## config.mk

```make
export PLATFORM = asap7
export DESIGN_NAME = ifu_fetch_ctrl
export DESIGN_NICKNAME = d
export VERILOG_FILES = /design/src/rtl/ifu_fetch_ctrl.sv
export SDC_FILE = /design/constraint.sdc
export NUM_CORES = 1
export LEC_CHECK = 0
export ABC_CLOCK_PERIOD_IN_PS = 410
export BUFFER_PORTS_ARGS = -buffer_cell BUFx2_ASAP7_75t_R
export CORE_ASPECT_RATIO = 2
export CORE_MARGIN = 2
export CORE_UTILIZATION = 45
export CORNER = TC
export CTS_BUF_LIST = BUFx4_ASAP7_75t_R BUFx8_ASAP7_75t_R BUFx16f_ASAP7_75t_R
export CTS_CLUSTER_DIAMETER = 10
export DETAILED_ROUTE_END_ITERATION = 8
export PLACE_DENSITY = 0.65
export SLEW_MARGIN = 10
export SYNTH_ARGS = -nofsm -noshare
export SYNTH_HDL_FRONTEND = slang
export SYNTH_SLANG_ARGS = --single-unit
export TNS_END_PERCENT = 10
```

## constraint.sdc

```tcl
# times in ps, capacitances in fF
create_clock -name clk -period 410 [get_ports clk]
set_input_delay 82 -clock clk [delete_from_list [all_inputs] [get_ports clk]]
set_output_delay 82 -clock clk [all_outputs]
set_load 5 [all_outputs]
```

## src/rtl/ifu_fetch_ctrl.sv

```systemverilog
// Instruction fetch controller: issues in-order fetches at current_pc, tracks
// outstanding requests, buffers returned instructions with their PC, and
// flushes/discards on redirect.
module ifu_fetch_ctrl #(
  parameter int DEPTH = 4,
  parameter int XLEN  = 64,
  parameter int ILEN  = 32
) (
  input  logic            clk,
  input  logic            rst,
  input  logic [XLEN-1:0] current_pc,
  output logic [XLEN-1:0] next_pc,
  output logic            pc_stall,
  output logic            imem_req_valid,
  input  logic            imem_req_ready,
  output logic [XLEN-1:0] imem_req_addr,
  input  logic            imem_resp_valid,
  input  logic [ILEN-1:0] imem_resp_data,
  output logic            inst_valid,
  input  logic            inst_ready,
  output logic [ILEN-1:0] inst_data,
  output logic [XLEN-1:0] inst_pc,
  input  logic            redirect_valid,
  input  logic [XLEN-1:0] redirect_pc
);

  localparam int PW = $clog2(DEPTH);
  localparam int CW = $clog2(DEPTH + 1);
  localparam logic [CW:0] FULL_LEVEL = (CW+1)'(DEPTH);

  logic [CW-1:0]   count_reg, count_next;
  logic [CW-1:0]   inflight_reg, inflight_next;
  logic [CW-1:0]   drop_reg, drop_next;
  logic [PW-1:0]   q_head_reg, q_head_next, q_tail_reg, q_tail_next;
  logic [PW-1:0]   pf_head_reg, pf_head_next, pf_tail_reg, pf_tail_next;
  logic [ILEN-1:0] q_data_reg [DEPTH];
  logic [XLEN-1:0] q_pc_reg   [DEPTH];
  logic [XLEN-1:0] pf_pc_reg  [DEPTH];

  logic [CW:0] occupancy;
  logic        fire;
  logic        pop;
  logic        discard;
  logic        enq;
  logic        deq;

  // Handshake decode and PC-register control; space is reserved for every
  // outstanding request so a response can never find the queue full.
  always_comb begin
    occupancy      = {1'b0, count_reg} + {1'b0, inflight_reg};
    imem_req_valid = rst && !redirect_valid && (occupancy < FULL_LEVEL);
    imem_req_addr  = current_pc;
    fire           = imem_req_valid && imem_req_ready;
    // A response with nothing outstanding is a protocol error and is ignored.
    pop            = imem_resp_valid && (inflight_reg != '0);
    discard        = pop && (drop_reg != '0);
    // A response arriving in the redirect cycle belongs to the old stream.
    enq            = pop && !discard && !redirect_valid;
    inst_valid     = (count_reg != '0);
    deq            = inst_valid && inst_ready;
    inst_data      = q_data_reg[q_head_reg];
    inst_pc        = q_pc_reg[q_head_reg];
    next_pc        = redirect_valid ? redirect_pc : current_pc + XLEN'(4);
    pc_stall       = !rst || !(fire || redirect_valid);
  end

  // Next-state for counters and pointers; redirect empties the queue and
  // marks every still-outstanding response for discard.
  always_comb begin
    count_next    = count_reg + CW'(enq) - CW'(deq);
    q_head_next   = deq ? q_head_reg + PW'(1) : q_head_reg;
    q_tail_next   = enq ? q_tail_reg + PW'(1) : q_tail_reg;
    inflight_next = inflight_reg + CW'(fire) - CW'(pop);
    drop_next     = drop_reg - CW'(discard);
    pf_head_next  = pop ? pf_head_reg + PW'(1) : pf_head_reg;
    pf_tail_next  = fire ? pf_tail_reg + PW'(1) : pf_tail_reg;
    if (redirect_valid) begin
      count_next  = '0;
      q_head_next = q_tail_reg;
      drop_next   = inflight_reg - CW'(pop);
    end
  end

  // Control state registers.
  always_ff @(posedge clk or negedge rst) begin
    if (!rst) begin
      count_reg    <= '0;
      inflight_reg <= '0;
      drop_reg     <= '0;
      q_head_reg   <= '0;
      q_tail_reg   <= '0;
      pf_head_reg  <= '0;
      pf_tail_reg  <= '0;
    end else begin
      count_reg    <= count_next;
      inflight_reg <= inflight_next;
      drop_reg     <= drop_next;
      q_head_reg   <= q_head_next;
      q_tail_reg   <= q_tail_next;
      pf_head_reg  <= pf_head_next;
      pf_tail_reg  <= pf_tail_next;
    end
  end

  // Per-entry storage: instruction queue and the PC FIFO of in-flight requests.
  generate
    for (genvar gi = 0; gi < DEPTH; gi++) begin : g_entry
      // Instruction queue entry written on enqueue at the tail.
      always_ff @(posedge clk or negedge rst) begin
        if (!rst) begin
          q_data_reg[gi] <= '0;
          q_pc_reg[gi]   <= '0;
        end else if (enq && (q_tail_reg == PW'(gi))) begin
          q_data_reg[gi] <= imem_resp_data;
          q_pc_reg[gi]   <= pf_pc_reg[pf_head_reg];
        end
      end

      // In-flight PC entry written when a request is accepted.
      always_ff @(posedge clk or negedge rst) begin
        if (!rst) begin
          pf_pc_reg[gi] <= '0;
        end else if (fire && (pf_tail_reg == PW'(gi))) begin
          pf_pc_reg[gi] <= current_pc;
        end
      end
    end
  endgenerate

  // Responses must only arrive for accepted requests.
  always @(posedge clk) begin
    if (rst && imem_resp_valid) begin
      assert (inflight_reg != '0);
    end
  end

endmodule

```

== After elaboration in Yosys (flattened, before gate mapping) ==
Index checks and enable logic that the tools add are counted.
Word-level totals
  word-level logic and storage cells: 84
  memories kept: 0
  bits in writable memories: 0
  bits in registers: 657
  bits in latches: 0
  memory bits (read-only): 0
  bits of input ports: 166
Cells by class
  bitwise gates (word level): 2
  reduce and logical (&&, ||, !) cells: 28
  $mul: 0
  shift operators: 0
  equality and inequality tests: 6
  div/mod/pow operators: 0
  order comparisons: 3
  mux-type cells: 14
  $add $sub $neg: 12
Operators with widths (count)
  2-to-1 mux 64 bit: 5
  binary-select mux 64 bit (select 2 bit): 2
  adder 64 x 3 -> 64 bit, second input constant: 1
  binary-select mux 32 bit (select 2 bit): 1
  2-to-1 mux 32 bit: 2
  logical AND 1 bit: 16
  subtractor 3 x 1 -> 3 bit: 4
  nonzero test 3 bit: 3
  adder 2 x 1 -> 2 bit, second input constant: 4
  == test 2 bit, second input constant: 4
  adder 3 x 1 -> 3 bit: 2
  >= comparator 3 bit, second input constant: 2
  2-to-1 mux 3 bit: 2
  NOT 2 -> 3 bit: 2
  adder 3 x 3 -> 4 bit: 1
  == test 2 x 1 -> 1 bit, second input constant: 2
  zero test 1 bit: 4
  zero test 2 bit: 2
  < comparator 4 x 3 -> 1 bit, second input constant: 1
  2-to-1 mux 2 bit: 2
  logical OR 1 bit: 2
  nonzero test 2 bit: 1

== Logic depth before layout (Yosys ltp) ==
Gate-level depths: netlist (run 1).
  depth after elaboration: 9
  depth in mapped cells: 9
  depth with buffers taken out: 8

== Worst setup path after synthesis (run 1) ==
OpenSTA, ideal clock, no wires.
  path type: input -> output
  start: input current_pc[2]
  end: output next_pc[50]
  setup slack: 0.5 ps
  path buffers: 2
  arrival time: 327.5 ps
  data required time: 328.0 ps
  stages on the path: 7
  path through: BUFx3 AND5x2 AND4x1 BUFx3 AND4x2 AND4x1 OA31x2
On the way
  longest elaborated chain between the ends: 2
RTL lines
  start, declared: RTL line 11  | input logic [XLEN-1:0] current_pc,
  adder 64 x 3 -> 64 bit: RTL line 63  | next_pc = redirect_valid ? redirect_pc : current_pc + XLEN'(4);
  2-to-1 mux 64 bit: RTL line 63
  end, declared: RTL line 12  | output logic [XLEN-1:0] next_pc,
No other way between the ends.

== Worst setup path in the final report (run 1) ==
  start: input current_pc[16]
  end: output next_pc[62]
The elaborated chain is that of the path after synthesis.

==> results of run 1 <==
[critical path, stage by stage]
cell	delay (ps)
BUFx2	17
BUFx4f	23
AND4x1	33
AND4x2	45
AND4x2	54
AND3x1	31
OA31x2	27
BUFx3	24
[metrics by stage]
stage | worst slack, ps | setup TNS, ps | hold WS, ps | cell area, um^2
floorplan | 0.536 | 0 | 56.8 | 560
global placement | -39.5 | -858 | 58.2 | 597
detailed placement | -40.0 | -852 | 58.8 | 597
CTS | -21.5 | -1556 | 2.97 | 620
global route | -24.0 | -2091 | 9.93 | 621
finish | -13.1 | -685 | 15.0 | 621
[cells by family (layout without fill, tap and decap cells)]
family,count (synthesis),in the layout,share of synthesized area
and+or+nand+nor,1268,1268,0.214
AOI/OAI and AO/OA,1151,1151,0.218
buffers and inverters,720,1070,0.0804
DFF,657,657,0.469
xor gates and xnor gates,56,56,0.0171
adders and majority gates,4,4,0.00126
other,1,657,0.0000824
[repair_timing]
item                       in CTS  in global routing
setup buffers                   5                  0
resized for setup             278                 12
hold buffers                    1                  0
pin swaps                      16                  0
gates cloned                   18                  5
setup endpoints to repair     142                134
hold endpoints to repair        1                  0
[layout by cell type, fill, tap and decap left out, types with 17 or more instances in the layout]
master	n
DFFASRHQNx1	657
TIEHIx1	657
AO21x1	621
NOR2x1	489
NAND2x1	366
INVx1	351
BUFx3	272
BUFx2	261
AND2x2	251
OA211x2	226
AOI21x1	142
OA21x2	138
BUFx6f	76
AND4x1	56
AND3x1	38
BUFx16f	34
XOR2x2	29
OR2x2	23
BUFx12f	23
XNOR2x2	21
OA31x2	17
[worst max path at each step]
stage	depth (start not counted)	slack, ps	to
floorplan	7	0.5	next_pc[50]
global placement	8	-39	next_pc[63]
detailed placement	8	-40	next_pc[59]
CTS	7	-21	inst_pc[32]
global route	7	-24	inst_pc[30]
finish	8	-13	next_pc[62]
[layer usage]
metal  share of wire  vias to the layer above  wire [um]
M3              0.51                     2098       6620
M6                 0                        0          0
M7                 0                        -          0
M5             0.030                        2        388
M1                 -                    13803          -
M4              0.11                      234       1490
M2              0.35                    21234       4580
[power groups by stage]
stage               Clock [mW]  Sequential, mW  Combinational, mW
finish                    1.24            3.81               5.31
global route              1.31            3.87               5.59
CTS                       1.26            3.82               5.31
detailed placement           0            3.87               4.95
global placement             0            3.86               4.92
floorplan                    0            3.81               4.08
[cell type report]
cell class	instances	area, um^2
clock buffer	36	10.7
inverter	354	15.5
fill	6213	548
tap	358	10.4
sequential	657	249
multi-input combinational	2479	240
clock inverter	22	1.75
timing repair buffer	658	65.3
tie	657	28.7
==> metrics, run 1 <==
run status=finished, violations left; violations in the final reports=setup timing; Finished Core Util=0.532; Vert. Die Dim=52.6 um; part of the total power dissipated in combinational logic=0.512; M4 usage in global routing=0.0362; leading post-synthesis cells by instance count=DFFASRHQNx1 (657), AO21x1 (624), NOR2x1 (489); Avg WL per Cell=2.51 um; top cell type's share of synthesized area=0.469; power density over cell area=16,700 mW/mm^2; terminating pin of the worst hold path=q_data_reg[55]$_DFFE_PN0P_; starting density of the core=0.454; Post-Synthesis Cells=3,857; final-report setup violation count=109; GRT Overall Usage=0.103; maximum number of pins on one net before global-route repair=162; slew margin rel.=0.0893; end of the worst register-to-register path=q_pc_reg[6]$_DFFE_PN0P_; area of the core=0.00117 mm^2; Setup crit end kind=output port; maximum fanout along the worst path=8; highest achievable clock rate=2360 MHz; net switching power of the design=4.03 mW; asr flop ratio synth=1.00; count of antenna diodes in the layout=0; global-route wire length before repair=19,600 um; number of unique standard cell types used by synthesis=34; Crit. Startpoint=current_pc[16]; Most Used Layer, Global Route=M2; CTS sink count=657; switching share of power=0.389; root buf cell=BUFx16f; Clock Tree Buf Depth=3; Worst Hold Launch=imem_resp_data[23]; sequential-to-total area share from yosys stat=0.469; relative area change from synthesis to final layout=17.1%; Total Wirelength=13,100 um; Reg2Reg Launch Point=pf_head_reg[0]$_DFFE_PN0P_; M3 track demand over resource in global routing=0.218; flip-flop cell with the highest count after synthesis=DFFASRHQNx1; clock transition at the register clock pins on the worst setup and hold paths after CTS=21 ps; mean instance size in the synthesized netlist=0.138 um^2; startpoint class of the critical path=primary input; setup slack of the critical path after layout=-13.1 ps; cells on worst reg2reg path=6; area enclosed by the die boundary=0.00149 mm^2; critical path class=primary input to output port; max capacitance violation total=0; time the worst path needs with I/O delays and setup=423 ps; M2 Resource Use GR=0.225; class of the most critical hold timing path=primary input to flop; horizontal extent of the die=28.3 um; slack of the worst reg-to-reg path=25 ps; number of cell rows=179; number of placed instances with taps included=5,134; Starting DRT DRC Count=917; detailed placement HPWL=9040 um; clock tree from TritonCTS=built; count of endpoints failing hold in the final timing report=0; Worst Path Arrival=341 ps; worst hold path depth=2; fin nets=5,006; total of flip-flops plus latches after synthesis=657; post-route ant nets=0; unrepaired setup endpoints after global routing=yes; largest clock skew in the final design=14.1 ps; gr ovfl total=0; yosys warns=1; Worst EP required=328 ps; most numerous cell in the Yosys netlist=DFFASRHQNx1; fin crit share=1.03; proportion of power drawn by flip-flops and latches=0.368; H-tree Lvls=1; combined area of all synthesized cells=531 um^2; TritonRoute pass-1 iters=4; via count of the first global-routing pass=33,643; cells taking the most area after synthesis=DFFASRHQNx1 (47%), AO21x1 (10%), NOR2x1 (8.1%); number of slew-limit violations in the final report=0; ratio of cells with drive above 1 in the final layout=0.298; DRC violation count after routing=0; area leader, netlist=DFFASRHQNx1; leakage power of the design=451 nW; Least-Margin Pin Slew=291 ps; routability congestion estimate=0.576; internal power consumption=6.34 mW; total vias in the final route=37,371; portion of total power attributed to the clock network=0.120; number of standard cells in the final layout excluding fillers=5,221; port buffer count=392; total I/O pin count=393; clock network latency to the later pin of the worst-skew pair=90 ps; maximum resistive drop on vdd=0.00675 V; Via-to-Cell Ratio=7.16; overall power after layout=10.4 mW; cts bufs inserted=31
No activity file was read; power rests on OpenSTA's default activity.
==> run 2: changes to the inputs <==
--- a/config.mk
+++ b/config.mk
@@ -7,14 +7,16 @@
 export LEC_CHECK = 0
 export ABC_CLOCK_PERIOD_IN_PS = 410
 export BUFFER_PORTS_ARGS = -buffer_cell BUFx2_ASAP7_75t_R
+export CELL_PAD_IN_SITES_DETAIL_PLACEMENT = 0
+export CELL_PAD_IN_SITES_GLOBAL_PLACEMENT = 2
 export CORE_ASPECT_RATIO = 2
 export CORE_MARGIN = 2
-export CORE_UTILIZATION = 45
+export CORE_UTILIZATION = 41
 export CORNER = TC
 export CTS_BUF_LIST = BUFx4_ASAP7_75t_R BUFx8_ASAP7_75t_R BUFx16f_ASAP7_75t_R
 export CTS_CLUSTER_DIAMETER = 10
 export DETAILED_ROUTE_END_ITERATION = 8
-export PLACE_DENSITY = 0.65
+export PLACE_DENSITY_LB_ADDON = 0.1
 export SLEW_MARGIN = 10
 export SYNTH_ARGS = -nofsm -noshare
 export SYNTH_HDL_FRONTEND = slang
==> run 2 against run 1 <==
The flow still finishes with violations (setup timing). Global-route usage fell by 0.14 points. First-iteration DRC count fell by 13%. Non-clock buffer count fell by 3. Core utilization fell by 4.1 points. Sequential power barely moved. Die area rose by 8.7%. Combinational power barely moved. Cell area rose by 1.0%. Sequential share of layout area fell by 0.41 points. Routed wire length rose by 7.0%. Final cell count rose by 2.1%. Critical endpoint is now inst_pc[37]. Largest cell class unchanged.
==> metrics, run 2 (synthesized netlist as in run 1, its figures left out) <==
run status=finished, violations left; violations in the final reports=setup timing; maximum resistive drop on vdd=0.00719 V; class of the most critical hold timing path=primary input to async pin; total I/O pin count=393; Setup crit end kind=output port; maximum fanout along the worst path=58; worst slack, placed=-38.8 ps; cts bufs inserted=35; cell with the largest stage delay on the worst path=DFFASRHQNx1; overall power after layout=10.5 mW; power density over cell area=16,700 mW/mm^2; Total Wirelength=14,000 um; Worst Path Arrival=348 ps; DRC violation count after routing=0; TritonRoute pass-1 iters=4; time the worst path needs with I/O delays and setup=430 ps; total vias in the final route=37,065; most used cells in the layout excluding fill and tap cells=DFFASRHQNx1 (657), TIEHIx1 (657), AO21x1 (622); GRT Overall Usage=0.101; count of endpoints failing hold in the final timing report=0; clock network latency to the later pin of the worst-skew pair=84 ps; area of the core=0.00128 mm^2; largest clock skew in the final design=9.76 ps; leakage power of the design=458 nW; number of cell rows=187; post-route ant nets=0; final-report setup violation count=102; ratio of cells with drive above 1 in the final layout=0.298; Via-to-Cell Ratio=6.95; fin nets=5,007; CTS sink count=657; via count of the first global-routing pass=33,084; detailed placement HPWL=9270 um; gr ovfl total=0; Vert. Die Dim=54.9 um; peak per-stage delay on the critical path=67 ps; Clock Tree Buf Depth=3; Routed M2 length=5260 um; H-tree Lvls=2; clock transition at the register clock pins on the worst setup and hold paths after CTS=18 ps; Least-Margin Pin Slew=255 ps; highest achievable clock rate=2330 MHz; register area=249 um^2; starting density of the core=0.414; global-route wire length before repair=20,600 um; multi-input gate area in the final layout=240 um^2; maximum number of pins on one net before global-route repair=134; routability congestion estimate=0.567; worst path cell trace=INVx2 > BUFx16f > OA211x2 > AO21x1 > BUFx3; area enclosed by the die boundary=0.00162 mm^2; horizontal extent of the die=29.4 um; sum of M3 wire segment lengths after detailed routing=7050 um; DR WL M4=1300 um; max capacitance violation total=0; clock tree from TritonCTS=built; Avg WL per Cell=2.63 um; slew margin rel.=0.203; fill cell count=7,045; critical path class=flop to output port; root buf cell=BUFx16f; Starting DRT DRC Count=795; CP bufs+invs=3; delay-heaviest family, CP=compound AO/OA/AOI/OAI gates; port buffer count=392; unrepaired setup endpoints after global routing=yes; relative area change from synthesis to final layout=18.3%; fin crit share=1.05; setup slack of the critical path after layout=-20.1 ps; count of antenna diodes in the layout=0; number of slew-limit violations in the final report=0; startpoint class of the critical path=flop; Worst EP required=328 ps; final sum of negative setup slack=-873 ps
==> run 2: cell types whose count changed in the layout (fill, tap and decap cells not counted), moves of 3 or more <==
| cell | change |
|---|---|
| BUFx12f | -4 |
| BUFx3 | -24 |
| BUFx10 | +5 |
| BUFx8 | -3 |
| BUFx2 | +7 |
| BUFx6f | +14 |
| NAND2x2 | +5 |
| INVx2 | -3 |
| BUFx16f | +9 |
| NAND2x1 | -5 |
==> run 2: layout make-up <==
class                           count  area share
Sequential cell                   657       0.397
Clock inverter                     14     0.00218
Multi-Input combinational cell   2479       0.382
Clock buffer                       46      0.0209
Tap cell                          468      0.0217
Tie cell                          657      0.0458
Timing Repair Buffer              655       0.106
Inverter                          354      0.0247
==> run 2: report_power, final <==
group	internal (mW)	leakage, nW	total (mW)	switching, mW
clock	0.697	22.0	1.38	0.681
combinational	2.53	316	5.30	2.76
sequential	3.19	120	3.81	0.622
==> run 2: per-stage QoR <==
step           cell area (um^2)   util  std cells  hold WS, ps
2_1_floorplan               560      -       4513         56.8
3_3_place_gp                601  0.469       5244         58.4
3_5_place_dp                601  0.469       5244         58.9
4_1_cts                     625  0.488       5326         3.40
5_1_grt                     628  0.490       5330         10.6
6_report                    628  0.490       5330         17.0
==> run 2: worst reg2reg max path, stage by stage, from the launching register on <==
cell         delay, ps
DFFASRHQNx1         79
AND3x1              36
OR5x1               56
BUFx3               29
OR3x1               44
BUFx24              42
AOI21x1             54
==> run 2: timing repair <==
action,in CTS,in global routing
cloned,17,2
endpoints found under the hold margin,7,0
hold buffers,1,0
endpoints found under the setup margin,133,133
pin swaps,24,16
gates resized for setup,233,53
setup buffers,4,0
==> run 2: path summary, 6_finish.rpt <==
check                      slack (ps)                 startpoint  cells after the start                          end
max                               -20  q_head_reg[1]$_DFFE_PN0P_                      5                  inst_pc[37]
min                                17                        rst                      2  q_data_reg[113]$_DFFE_PN0P_
max reg2reg                        45  inflight_reg[0]$_DFF_PN0_                      6    q_pc_reg[167]$_DFFE_PN0P_
min reg2reg                        58   q_pc_reg[77]$_DFFE_PN0P_                      1     q_pc_reg[77]$_DFFE_PN0P_
max in group asynchronous         168                        rst                      5    pf_pc_reg[37]$_DFFE_PN0P_
min in group clk                   22          imem_resp_data[9]                      2   q_data_reg[73]$_DFFE_PN0P_
==> run 2: layer usage <==
layer	part of all wire	GRT usage
M4	0.092	0.0361
M3	0.50	0.214
M6	0	0
M2	0.38	0.222
M5	0.028	0.0203
M7	0	0
==> run 3: changes to the inputs <==
--- a/config.mk
+++ b/config.mk
@@ -5,8 +5,8 @@
 export SDC_FILE = /design/constraint.sdc
 export NUM_CORES = 1
 export LEC_CHECK = 0
-export ABC_CLOCK_PERIOD_IN_PS = 410
-export BUFFER_PORTS_ARGS = -buffer_cell BUFx2_ASAP7_75t_R
+export ABC_CLOCK_PERIOD_IN_PS = 400
+export BUFFER_PORTS_ARGS = -buffer_cell BUFx4_ASAP7_75t_R
 export CELL_PAD_IN_SITES_DETAIL_PLACEMENT = 0
 export CELL_PAD_IN_SITES_GLOBAL_PLACEMENT = 2
 export CORE_ASPECT_RATIO = 2
==> constraint.sdc (replaced) <==
# times in ps, capacitances in fF
create_clock -name clk -period 400 [get_ports clk]
set_input_delay 80 -clock clk [delete_from_list [all_inputs] [get_ports clk]]
set_output_delay 80 -clock clk [all_outputs]
set_load 5 [all_outputs]
==> run 3 against run 2 <==
The flow still finishes with violations (setup timing). Flip-flop and latch count stayed put. Global-route usage about the same. Sequential power is 3% higher. Cell area rose by 2.4%. Worst hold slack better by 4.8 ps. Register-to-register slack lost 2 ps. Clock power barely moved. Via count rose by 0.23%. Clock-buffer cell count did not move. Critical endpoint is now next_pc[58]. Largest cell class unchanged. Largest power group unchanged. Highest routed layer unchanged.
==> metrics, run 3 (synthesized netlist as in run 1, its figures left out) <==
worst slack, placed=-58.5 ps; count of endpoints failing hold in the final timing report=0; maximum number of pins on one net before global-route repair=98; time the worst path needs with I/O delays and setup=430 ps; global-route wire length before repair=20,600 um; number of slew-limit violations in the final report=0; Setup crit end kind=output port; startpoint class of the critical path=primary input; violations in the final reports=setup timing; Via-to-Cell Ratio=6.94; slew margin rel.=0.127; H-tree Lvls=2; Worst Path Arrival=350 ps; fin nets=5,031; Starting DRT DRC Count=859; class of the most critical hold timing path=primary input to flop; Worst EP required=320 ps; via count of the first global-routing pass=33,394; run status=finished, violations left; unrepaired setup endpoints after global routing=yes; highest achievable clock rate=2330 MHz; routability congestion estimate=0.568; root buf cell=BUFx16f; cell area after layout=643 um^2; maximum fanout along the worst path=5; relative area change from synthesis to final layout=21.1%; quantity of hold-fixing buffers added after cts=0; largest clock skew in the final design=9.66 ps; starting density of the core=0.414; leakage power of the design=485 nW; Clock Tree Buf Depth=3; critical path class=primary input to output port; area of the core=0.00128 mm^2; area enclosed by the die boundary=0.00162 mm^2; horizontal extent of the die=29.4 um; total vias in the final route=37,151; total placed instance area=614 um^2; gr ovfl total=0; setup slack of the critical path after layout=-29.8 ps; maximum resistive drop on vdd=0.00540 V; Vert. Die Dim=54.9 um; most used cells in the layout excluding fill and tap cells=DFFASRHQNx1 (657), TIEHIx1 (657), AO21x1 (607); GRT Overall Usage=0.101; clock transition at the register clock pins on the worst setup and hold paths after CTS=19 ps; clock tree from TritonCTS=built; final-report setup violation count=127; detailed placement HPWL=9710 um; Least-Margin Pin Slew=279 ps; CTS sink count=657; Avg WL per Cell=2.63 um; DRC violation count after routing=0; power density over cell area=17,200 mW/mm^2; overall power after layout=11.1 mW; ratio of cells with drive above 1 in the final layout=0.305; port buffer count=392; clock network latency to the later pin of the worst-skew pair=85 ps; cts bufs inserted=35; Total Wirelength=14,100 um; Worst Hold Slack=21.8 ps; post-route ant nets=0; fill cell count=6,925; max capacitance violation total=0; fin crit share=1.07; total I/O pin count=393; number of cell rows=187; TritonRoute pass-1 iters=4; count of antenna diodes in the layout=0
[run 3: final cells by class]
type	count	area, um^2	area share
tie cells	657	28.7	0.0447
repair buffers	678	81.2	0.126
flip-flops and latches	657	249	0.387
inverters	354	15.5	0.0241
well taps	468	13.6	0.0212
clock buffers	46	13.2	0.0206
multi-input cells	2480	241	0.374
clock inverters	15	1.11	0.00172
[run 3: worst paths after layout]
path | from | slack (ps) | cells past startpoint | endpoint
max in group asynchronous | rst | 131 | 3 | pf_pc_reg[235]$_DFFE_PN0P_
worst max-delay path | current_pc[6] | -30 | 8 | next_pc[58]
worst max register to register | inflight_reg[2]$_DFF_PN0_ | 43 | 7 | q_pc_reg[36]$_DFFE_PN0P_
min in group asynchronous | rst | 29 | 2 | q_pc_reg[151]$_DFFE_PN0P_
worst min register to register | q_pc_reg[108]$_DFFE_PN0P_ | 57 | 1 | q_pc_reg[108]$_DFFE_PN0P_
worst min-delay path | redirect_valid | 22 | 2 | drop_reg[1]$_DFF_PN0_
[run 3: power breakdown]
part,switching [mW],internal (mW),total (mW)
Clock,0.696,0.715,1.41
Combinational,2.88,2.86,5.75
Sequential,0.639,3.27,3.91
Total,4.22,6.85,11.1
[run 3: timing repair]
action                     CTS  global route
resized for setup          323            42
hold endpoints to repair     0             0
setup buffers               14             2
cloned                      12             6
pin swaps                   34            13
setup endpoints to repair  147           143
[run 3: per-stage QoR]
stage | util | instances | setup TNS, ps
finish | 0.502 | 5355 | -1289
detailed placement | 0.479 | 5260 | -1876
global placement | 0.479 | 5260 | -1881
floorplan | - | 4513 | -30.1
CTS | 0.500 | 5347 | -2052
global route | 0.502 | 5355 | -2846
[run 3: critical path, stage by stage]
cell and delay [ps]:
BUFx12f 12, AND5x2 50, BUFx3 26, AND4x1 42, AND4x2 52, AND3x1 33
OA31x2 28, BUFx6f 20
[run 3: layer usage]
| layer | vias to the layer above | track usage | wire length, um |
|---|---|---|---|
| M7 | - | 0 | 0 |
| M6 | 0 | 0 | 0 |
| M5 | 0 | 0.0152 | 280 |
| M4 | 188 | 0.0313 | 1170 |
| M3 | 1582 | 0.220 | 7310 |
| M2 | 21525 | 0.226 | 5330 |
| M1 | 13856 | - | - |
